### src/rtl/alu_pkg.sv
// alu_pkg: shared widths, ALU opcodes and controller state encoding
package alu_pkg;
   localparam int ALU_DATA_W = 8;
   localparam int ALU_OP_W   = 3;
   localparam logic [ALU_OP_W-1:0] OP_ADD = 3'b000;
   localparam logic [ALU_OP_W-1:0] OP_SUB = 3'b001;
   localparam logic [ALU_OP_W-1:0] OP_AND = 3'b010;
   localparam logic [ALU_OP_W-1:0] OP_OR  = 3'b011;
   localparam logic [ALU_OP_W-1:0] OP_XOR = 3'b100;
   localparam logic [ALU_OP_W-1:0] OP_NOT = 3'b101;
   localparam logic [ALU_OP_W-1:0] OP_SHL = 3'b110;
   localparam logic [ALU_OP_W-1:0] OP_SHR = 3'b111;
   typedef enum logic [1:0] {
      IDLE  = 2'd0,
      ISSUE = 2'd1,
      WAIT  = 2'd2,
      RESP  = 2'd3
   } state_e;
endpackage

### src/rtl/alu_rr_pick.sv
// alu_rr_pick: two-way round-robin picker favouring the requester not served last
module alu_rr_pick (
   input  logic [1:0] req_valid_i,
   input  logic       last_grant_i,
   output logic       grant_o,
   output logic       any_o
);
   // both pending: alternate away from the last winner; otherwise take whoever is pending
   always_comb begin
      any_o   = |req_valid_i;
      grant_o = (&req_valid_i) ? ~last_grant_i : req_valid_i[1];
   end
endmodule

### src/rtl/alu_share_ctrl.sv
// alu_share_ctrl: shares one ALU between two requesters, one job in flight at a time
module alu_share_ctrl
   import alu_pkg::*;
#(
   parameter int DATA_W      = ALU_DATA_W,
   parameter int OP_W        = ALU_OP_W,
   parameter int ALU_LATENCY = 1
) (
   input  logic              clock_i,
   input  logic              reset_n_i,
   input  logic [1:0]        req_valid_i,
   output logic [1:0]        req_ready_o,
   input  logic [DATA_W-1:0] req0_a_i,
   input  logic [DATA_W-1:0] req0_b_i,
   input  logic [OP_W-1:0]   req0_op_i,
   input  logic [DATA_W-1:0] req1_a_i,
   input  logic [DATA_W-1:0] req1_b_i,
   input  logic [OP_W-1:0]   req1_op_i,
   output logic [1:0]        rsp_valid_o,
   input  logic [1:0]        rsp_ready_i,
   output logic [DATA_W-1:0] rsp_data_o,
   output logic              alu_enable_o,
   output logic [DATA_W-1:0] alu_a_o,
   output logic [DATA_W-1:0] alu_b_o,
   output logic [OP_W-1:0]   alu_control_bus_o,
   input  logic [DATA_W-1:0] alu_outp_i,
   output logic              busy_o
);
   localparam int CNT_W = 4;

   state_e            state_q, state_d;
   logic              last_grant_q, last_grant_d;
   logic              grant_q, grant_d;
   logic [CNT_W-1:0]  cnt_q, cnt_d;
   logic [DATA_W-1:0] a_q, a_d;
   logic [DATA_W-1:0] b_q, b_d;
   logic [OP_W-1:0]   op_q, op_d;
   logic [DATA_W-1:0] data_q, data_d;
   logic              pick_grant;
   logic              pick_any;

   alu_rr_pick u_pick (
      .req_valid_i  (req_valid_i),
      .last_grant_i (last_grant_q),
      .grant_o      (pick_grant),
      .any_o        (pick_any)
   );

   // job sequencing: accept in IDLE, pulse the ALU, count down its latency, hold result until taken
   always_comb begin
      state_d      = state_q;
      last_grant_d = last_grant_q;
      grant_d      = grant_q;
      cnt_d        = cnt_q;
      a_d          = a_q;
      b_d          = b_q;
      op_d         = op_q;
      data_d       = data_q;
      req_ready_o  = 2'b00;
      case (state_q)
         IDLE: begin
            if (pick_any) begin
               req_ready_o = pick_grant ? 2'b10 : 2'b01;
               grant_d     = pick_grant;
               a_d         = pick_grant ? req1_a_i : req0_a_i;
               b_d         = pick_grant ? req1_b_i : req0_b_i;
               op_d        = pick_grant ? req1_op_i : req0_op_i;
               state_d     = ISSUE;
            end
         end
         ISSUE: begin
            cnt_d   = CNT_W'(ALU_LATENCY);
            state_d = WAIT;
         end
         WAIT: begin
            cnt_d = cnt_q - 1'b1;
            if (cnt_q == CNT_W'(1)) begin
               data_d  = alu_outp_i;
               state_d = RESP;
            end
         end
         RESP: begin
            if (rsp_ready_i[grant_q]) begin
               last_grant_d = grant_q;
               state_d      = IDLE;
            end
         end
         default: state_d = IDLE;
      endcase
   end

   // state, arbitration history and operand/result registers; reset discards any job in flight
   always_ff @(posedge clock_i or negedge reset_n_i) begin
      if (!reset_n_i) begin
         state_q      <= IDLE;
         last_grant_q <= 1'b1;
         grant_q      <= 1'b0;
         cnt_q        <= '0;
         a_q          <= '0;
         b_q          <= '0;
         op_q         <= '0;
         data_q       <= '0;
      end else begin
         state_q      <= state_d;
         last_grant_q <= last_grant_d;
         grant_q      <= grant_d;
         cnt_q        <= cnt_d;
         a_q          <= a_d;
         b_q          <= b_d;
         op_q         <= op_d;
         data_q       <= data_d;
      end
   end

   assign alu_enable_o      = (state_q == ISSUE);
   assign busy_o            = (state_q != IDLE);
   assign rsp_valid_o       = (state_q != RESP) ? 2'b00 : (grant_q ? 2'b10 : 2'b01);
   assign rsp_data_o        = data_q;
   assign alu_a_o           = a_q;
   assign alu_b_o           = b_q;
   assign alu_control_bus_o = op_q;
endmodule
### config.mk
export PLATFORM = ihp-sg13g2
export DESIGN_NAME = alu_share_ctrl
export DESIGN_NICKNAME = d
export VERILOG_FILES = /design/src/rtl/alu_pkg.sv /design/src/rtl/alu_rr_pick.sv /design/src/rtl/alu_share_ctrl.sv
export SDC_FILE = /design/constraint.sdc
export NUM_CORES = 1
export LEC_CHECK = 0
export BUFFER_PORTS_ARGS = -buffer_cell sg13g2_buf_2
export CAP_MARGIN = 10
export CORE_MARGIN = 35
export CORE_UTILIZATION = 52
export CTS_CLUSTER_SIZE = 6
export DETAILED_ROUTE_END_ITERATION = 8
export GPL_TIMING_DRIVEN = 0
export PLACE_DENSITY = 0.87
export SLEW_MARGIN = 20
export SYNTH_ARGS = -nofsm -noshare
export SYNTH_HDL_FRONTEND = slang
export SYNTH_HIERARCHICAL = 1
export SYNTH_SLANG_ARGS = --single-unit
### constraint.sdc
create_clock -name clock_i -period 1.4 [get_ports clock_i]
set_input_delay 0 -clock clock_i [delete_from_list [all_inputs] [get_ports clock_i]]
set_output_delay 0 -clock clock_i [all_outputs]
set_load 0.01 [all_outputs]
==> results of run 1 <==
-- stage by stage --
step                power (mW)  setup WS, ns  utilization  hold slack [ns]  std cells
floorplan                 3.07         0.445            -           0.0970        133
global placement          3.60         0.344        0.700            0.198        217
detailed placement        3.71        0.0491        0.717            0.196        230
CTS                       4.21        0.0250        0.771           0.0119        253
global route              4.39        0.0206        0.771          0.00854        253
finish                    4.18        0.0959        0.771           0.0183        253
-- area by class of cell --
class,instances,area share
Clock buffer,9,0.0305
Inverter,4,0.00509
Timing Repair Buffer,106,0.233
Sequential cell,35,0.401
Clock inverter,5,0.00636
Buffer,7,0.0305
Multi-Input combinational cell,87,0.294
-- worst max path at each step --
stage	end	startpoint	slack, ns	depth (start not counted)
final	req_ready_o[0]	state_q[0]	0.1	8
after global routing	req_ready_o[1]	last_grant_q	0.02	6
after CTS	req_ready_o[0]	state_q[0]	0.02	8
after detailed placement	alu_a_o[2]	state_q[0]	0.05	7
after global placement	alu_b_o[6]	last_grant_q	0.34	5
after floorplan	alu_b_o[0]	last_grant_q	0.44	5
-- power by group --
group	total (mW)	internal, mW	switching [mW]
sequential	2.23	2.03	0.204
clock	0.475	0.246	0.229
combinational	1.47	0.861	0.605
-- worst max-delay path: cells and delay by family, from the launching register on --
| family | cells | cell delay [ns] |
|---|---|---|
| and+or+nand+nor | 3 | 0.31 |
| buffers and inverters | 5 | 0.57 |
| DFF | 1 | 0.22 |
-- metal layers --
layer | up-vias | share of wire | track usage | routed length [microns]
Metal1 | 738 | - | - | -
Metal3 | 32 | 0.40 | 0.0749 | 3490
Metal5 | - | 0 | 0 | 0
Metal2 | 652 | 0.59 | 0.148 | 5160
Metal4 | 0 | 0.014 | 0 | 119
-- synthesized netlist by cell type --
cell type	count
buf_8	2
or2_1	3
o21ai_1	3
or4_1	2
nand2_2	1
a21o_1	2
buf_4	1
and2_1	2
inv_1	4
nor2b_1	3
xnor2_1	1
nor2_2	1
nand2b_1	2
and3_1	1
nand3_1	5
nor3_1	1
buf_16	1
mux2_2	2
a21oi_1	5
dfrbpq_1	35
nor2_1	3
buf_2	1
mux2_1	46
nand2_1	2
nand3b_1	1
buf_1	2
or3_1	1
-- state kept, by name, indices dropped and copies added (netlist names) --
name               count
alu_b_o                8
cnt_q                  4
state_q                2
alu_control_bus_o      3
alu_a_o                8
rsp_data_o             8
grant_q                1
last_grant_q           1
-- logic make-up (layout without fill, tap and decap cells) --
family | count (synthesis) | count (layout)
mux | 48 | 48
flops | 35 | 35
simple gates | 28 | 28
buf+inv | 11 | 131
compound gates | 10 | 10
xor+xnor | 1 | 1
-- timing repair --
action	CTS	global route
pin swaps	1	0
resized for setup	0	1
setup buffers	1	0
endpoints found under the setup margin	1	1
endpoints found under the hold margin	8	0
hold buffers	8	0
==> flow_metrics.tcl, run 1 <==
set metrics [dict create \
    yosys.area_share.simple 0.0865 \
    synth_xor_xnor_area_share 0.00465 \
    synth_mux_area_frac 0.280 \
    syn_area_sq_um 3120 \
    first_iter_violations 105 \
    fp.coreArea_sq_um 5550 \
    clk_latency_ns 0.22 \
    criticalPathCategory "reg2out" \
    hold_path_class "in2reg" \
    route.detailed.drc 0 \
    rsz0062_at_grt "no" \
    antenna_found_initial 0 \
    cts_buffer_depth 2 \
    drive_above_1_share 0.407 \
    multi_input_comb_area_sq_um 1260 \
    finalNetCount 302 \
    globalplace.congestion 0.587 \
    drv_fanout 0 \
    end_kind "output pin" \
    wl_mm 8.77 \
    min_path_cells 3 \
    finalInstanceArea_sq_um 4280 \
    synth_area_leaders "dfrbpq_1 (55%), mux2_1 (27%), buf_8 (1.5%)" \
    seq_area_sq_um 1710 \
    worstMarginPinSlew_ns 0.239 \
    irDropWorstVdd_mv 8.39 \
    io_pins 85 \
    std_cell_rows 19 \
    dp_hpwl_mm 7.32 \
    tapCellCount 0 \
    io_buffer_count 84 \
    start_util 0.563 \
    drtAntennaViolNets 0 \
    synth_comb_area_leader "multiplexers" \
    cts-root-buf "buf_4" \
    first_pass_iters 4 \
    slowest_stage "dfrbpq_1" \
    crit_path_start_kind "flip-flop" \
    cp_cell_sequence "buf_16, buf_1, nor2_2, nand2_2, buf_8, buf_2, nor2_1, buf_2" \
    die_w_microns 148 \
    r2r_slack_ns 0.1 \
    cts_made_buffers 9 \
    place_area_sq_um 3980 \
    grt_max_degree 9 \
    die_h_microns 148 \
    drv_cap 0 \
    layout_common_cells "buf_2 (86), mux2_1 (46), dfrbpq_1 (35)" \
    hold_start "rsp_ready_i[1]" \
    setup_viol 0 \
    r2r-start "state_q[0]" \
    layout_commonest_cell "buf_2" \
    die_area_sq_um 21800 \
    r2r_end "alu_a_o[2]" \
    pwr_density_cell_nw_per_um2 976 \
    max_freq_mhz 767 \
    grtUsageTotal 0.0538 \
    area_growth_pct 36.9 \
    clk_pin_slew_worst_paths_ns 0.04 \
    max_stage_delay_ns 0.22 \
    ff2ff_path_depth 7 \
    maxSlewHeadroom 0.905 \
    timing.final.hold_violations 0 \
    total_leakage_power_nw 115 \
    min_to "last_grant_q" \
    nFillCells 234 \
    fin_skew_ns 0.00252 \
    grt-ovfl-total 0 \
    status "finished clean" \
    grt_pass1_vias 1449 \
    path_common_cell "buf_2" \
    crit_fanout 8 \
    period_share 0.931 \
    slew_viol_final 0 \
    tns_ns 0 \
    cts_tree "built" \
    ys_seq_area_frac 0.549 \
    ys_warn_count 4 \
    min_period_ns 1.30 \
    crit_arrival_ns 1.30 \
    via_count 1422 \
    synth_cell_types 27 \
    diodes 0 \
    synth_top_area_share 0.549 \
    synth_area_leader_cell "dfrbpq_1" \
    clock_sinks 35 \
    htreeDepth 3 \
    synth_seq_cells 35 \
    grt_pass1_wl_mm 12.3 \
    wl_per_cell_microns 34.6 \
    required_ns 1.40 \
    synthesis.nets 185 \
    syn_avg_cell_area_sq_um 23.5 \
    syn_inst 133 \
    vias_per_cell 5.62 \
    synth-compound-area-share 0.0314 \
]
Power figures use the tool's default switching activity.
==> run 2: changes to the inputs <==
--- a/config.mk
+++ b/config.mk
@@ -8,11 +8,11 @@
 export BUFFER_PORTS_ARGS = -buffer_cell sg13g2_buf_2
 export CAP_MARGIN = 10
 export CORE_MARGIN = 35
-export CORE_UTILIZATION = 52
+export CORE_UTILIZATION = 48
 export CTS_CLUSTER_SIZE = 6
 export DETAILED_ROUTE_END_ITERATION = 8
 export GPL_TIMING_DRIVEN = 0
-export PLACE_DENSITY = 0.87
+export PLACE_DENSITY = 0.81
 export SLEW_MARGIN = 20
 export SYNTH_ARGS = -nofsm -noshare
 export SYNTH_HDL_FRONTEND = slang
==> constraint.sdc (replaced) <==
create_clock -name clock_i -period 1.2 [get_ports clock_i]
set_input_delay 0 -clock clock_i [delete_from_list [all_inputs] [get_ports clock_i]]
set_output_delay 0 -clock clock_i [all_outputs]
set_load 0.01 [all_outputs]
==> flow_metrics.tcl, run 2 (synthesis gave the netlist of run 1 again) <==
set metrics [dict create \
    comb_power_share 0.354 \
    status "finished clean" \
    htreeDepth 3 \
    via_count 1367 \
    crit_arrival_ns 1.25 \
    fp.coreArea_sq_um 6100 \
    clk_latency_ns 0.22 \
    die_area_sq_um 22700 \
    start_util 0.513 \
    tapCellCount 0 \
    first_pass_iters 4 \
    path_buf_inv 4 \
    maxSlewHeadroom 0.906 \
    ff2ff_path_depth 7 \
    p_int_mw 3.69 \
    area_growth_pct 38.1 \
    p_clk_frac 0.114 \
    grt_pass1_wl_mm 11.7 \
    critPathTopFamily "buffers and inverters" \
    r2r_slack_ns 0.05 \
    cp_cell_sequence "buf_16, buf_4, nor2_2, nand2_2, buf_8, buf_1, mux2_1" \
    grt_max_degree 9 \
    total_leakage_power_nw 148 \
    crit_path_start_kind "flip-flop" \
    hold_path_class "in2reg" \
    diodes 0 \
    die_w_microns 151 \
    wl_mm 8.53 \
    criticalPathCategory "reg2reg" \
    period_share 0.956 \
    wl_per_cell_microns 33.6 \
    crit_fanout 8 \
    die_h_microns 151 \
    route.metal4.wl_microns 114 \
    r2r-start "state_q[0]" \
    irDropWorstVdd_mv 7.20 \
    pwr_density_cell_nw_per_um2 1130 \
    wl_metal2_mm 4.66 \
    slew_viol_final 0 \
    finalInstanceArea_sq_um 4310 \
    wl_metal3_mm 3.76 \
    clock_sinks 35 \
    min_period_ns 1.15 \
    clk_pin_slew_worst_paths_ns 0.04 \
    max_stage_delay_ns 0.21 \
    layout_commonest_cell "buf_2" \
    timing.final.hold_violations 0 \
    drive_above_1_share 0.425 \
    end_kind "flip-flop" \
    cts_buffer_depth 2 \
    drv_fanout 0 \
    dp_hpwl_mm 7.12 \
    layout_common_cells "buf_2 (86), mux2_1 (46), dfrbpq_1 (34)" \
    grt_pass1_vias 1518 \
    io_buffer_count 84 \
    hold_start "rsp_ready_i[0]" \
    place_area_sq_um 3970 \
    max_freq_mhz 872 \
    cts_made_buffers 9 \
    vias_per_cell 5.38 \
    required_ns 1.30 \
    antenna_found_initial 0 \
    setup_viol 0 \
    seqPwrFrac 0.532 \
    route.detailed.drc 0 \
    drv_cap 0 \
    drtAntennaViolNets 0 \
    p_sw_mw 1.21 \
    grtUsageTotal 0.0507 \
    grt-ovfl-total 0 \
    min_to "last_grant_q" \
    power_switching_share 0.247 \
    cts_tree "built" \
    final_util 0.708 \
    globalplace.congestion 0.568 \
    min_path_cells 3 \
    r2r_end "alu_a_o[2]" \
    io_pins 85 \
    std_cell_rows 20 \
    first_iter_violations 46 \
    cts-root-buf "buf_4" \
    worstMarginPinSlew_ns 0.236 \
    slowest_stage "dfrbpq_2" \
    finalNetCount 303 \
    fin_skew_ns 0.00666 \
]
run 2: changes by cell type in the layout (fill, tap and decap cells not counted):
| cell | before | now |
|---|---|---|
| a21oi_1 | 5 | 4 |
| dfrbpq_1 | 35 | 34 |
| buf_1 | 15 | 13 |
| buf_4 | 10 | 13 |
| dfrbpq_2 | 0 | 1 |
| a21oi_2 | 0 | 1 |
run 2: worst max-delay path by stage:
stage	start	end	slack, ns	depth (start not counted)
2_1_floorplan	last_grant_q	alu_b_o[0]	0.24	5
4_1_cts	state_q[0]	req_ready_o[0]	0.00003	8
6_report	state_q[0]	alu_a_o[2]	0.05	7
3_3_place_gp	last_grant_q	alu_b_o[5]	0.11	5
5_1_grt	state_q[0]	req_ready_o[0]	-0.002	8
3_5_place_dp	state_q[0]	alu_a_o[2]	-0.13	7
run 2: area by class of cell:
class / count / area, sq um
multi-input combinational: 87 / 1260
clock buffer: 9 / 131
sequential: 35 / 1720
buffer: 7 / 131
fill: 273 / 1780
inverter: 4 / 21.8
clock inverter: 5 / 27.2
timing repair buffer: 107 / 1030
run 2: per-layer routing:
layer	GRT usage	vias to the layer above	part of all wire
Metal1	-	735	-
Metal2	0.124	617	0.55
Metal3	0.0831	15	0.44
Metal4	0	0	0.013
Metal5	0	-	0
run 2: worst register-to-register path, stage delays in order (launching register included):
cell	delay, ns
dfrbpq_2	0.21
buf_16	0.08
buf_4	0.09
nor2_2	0.09
nand2_2	0.11
buf_8	0.10
buf_1	0.18
mux2_1	0.18
run 2: power by group through the flow:
stage	clock network (mW)	registers [mW]	logic, mW
2_1_floorplan	0	2.66	0.919
3_3_place_gp	0	2.60	1.63
3_5_place_dp	0	2.61	1.70
4_1_cts	0.572	2.60	1.75
5_1_grt	0.611	2.64	1.89
6_report	0.558	2.60	1.73
run 2: through the flow:
stage / hold slack [ns] / instances / worst slack, ns / total power, mW / TNS (ns)
final: 0.0142 / 254 / 0.0531 / 4.90 / 0
after floorplan: 0.0970 / 133 / 0.245 / 3.58 / 0
after global routing: 0.00887 / 254 / -0.00216 / 5.14 / -0.00216
after CTS: 0.00343 / 253 / 0.0000316 / 4.92 / 0
after detailed placement: 0.196 / 229 / -0.132 / 4.32 / -1.70
after global placement: 0.193 / 217 / 0.112 / 4.23 / 0
run 2: timing repair:
| action | in CTS | in global routing |
|---|---|---|
| hold buffers | 8 | 0 |
| hold endpoints to repair | 8 | 0 |
| setup buffers | 2 | 1 |
| endpoints found under the setup margin | 18 | 10 |
| gates resized for setup | 5 | 4 |
| pin swaps | 2 | 2 |
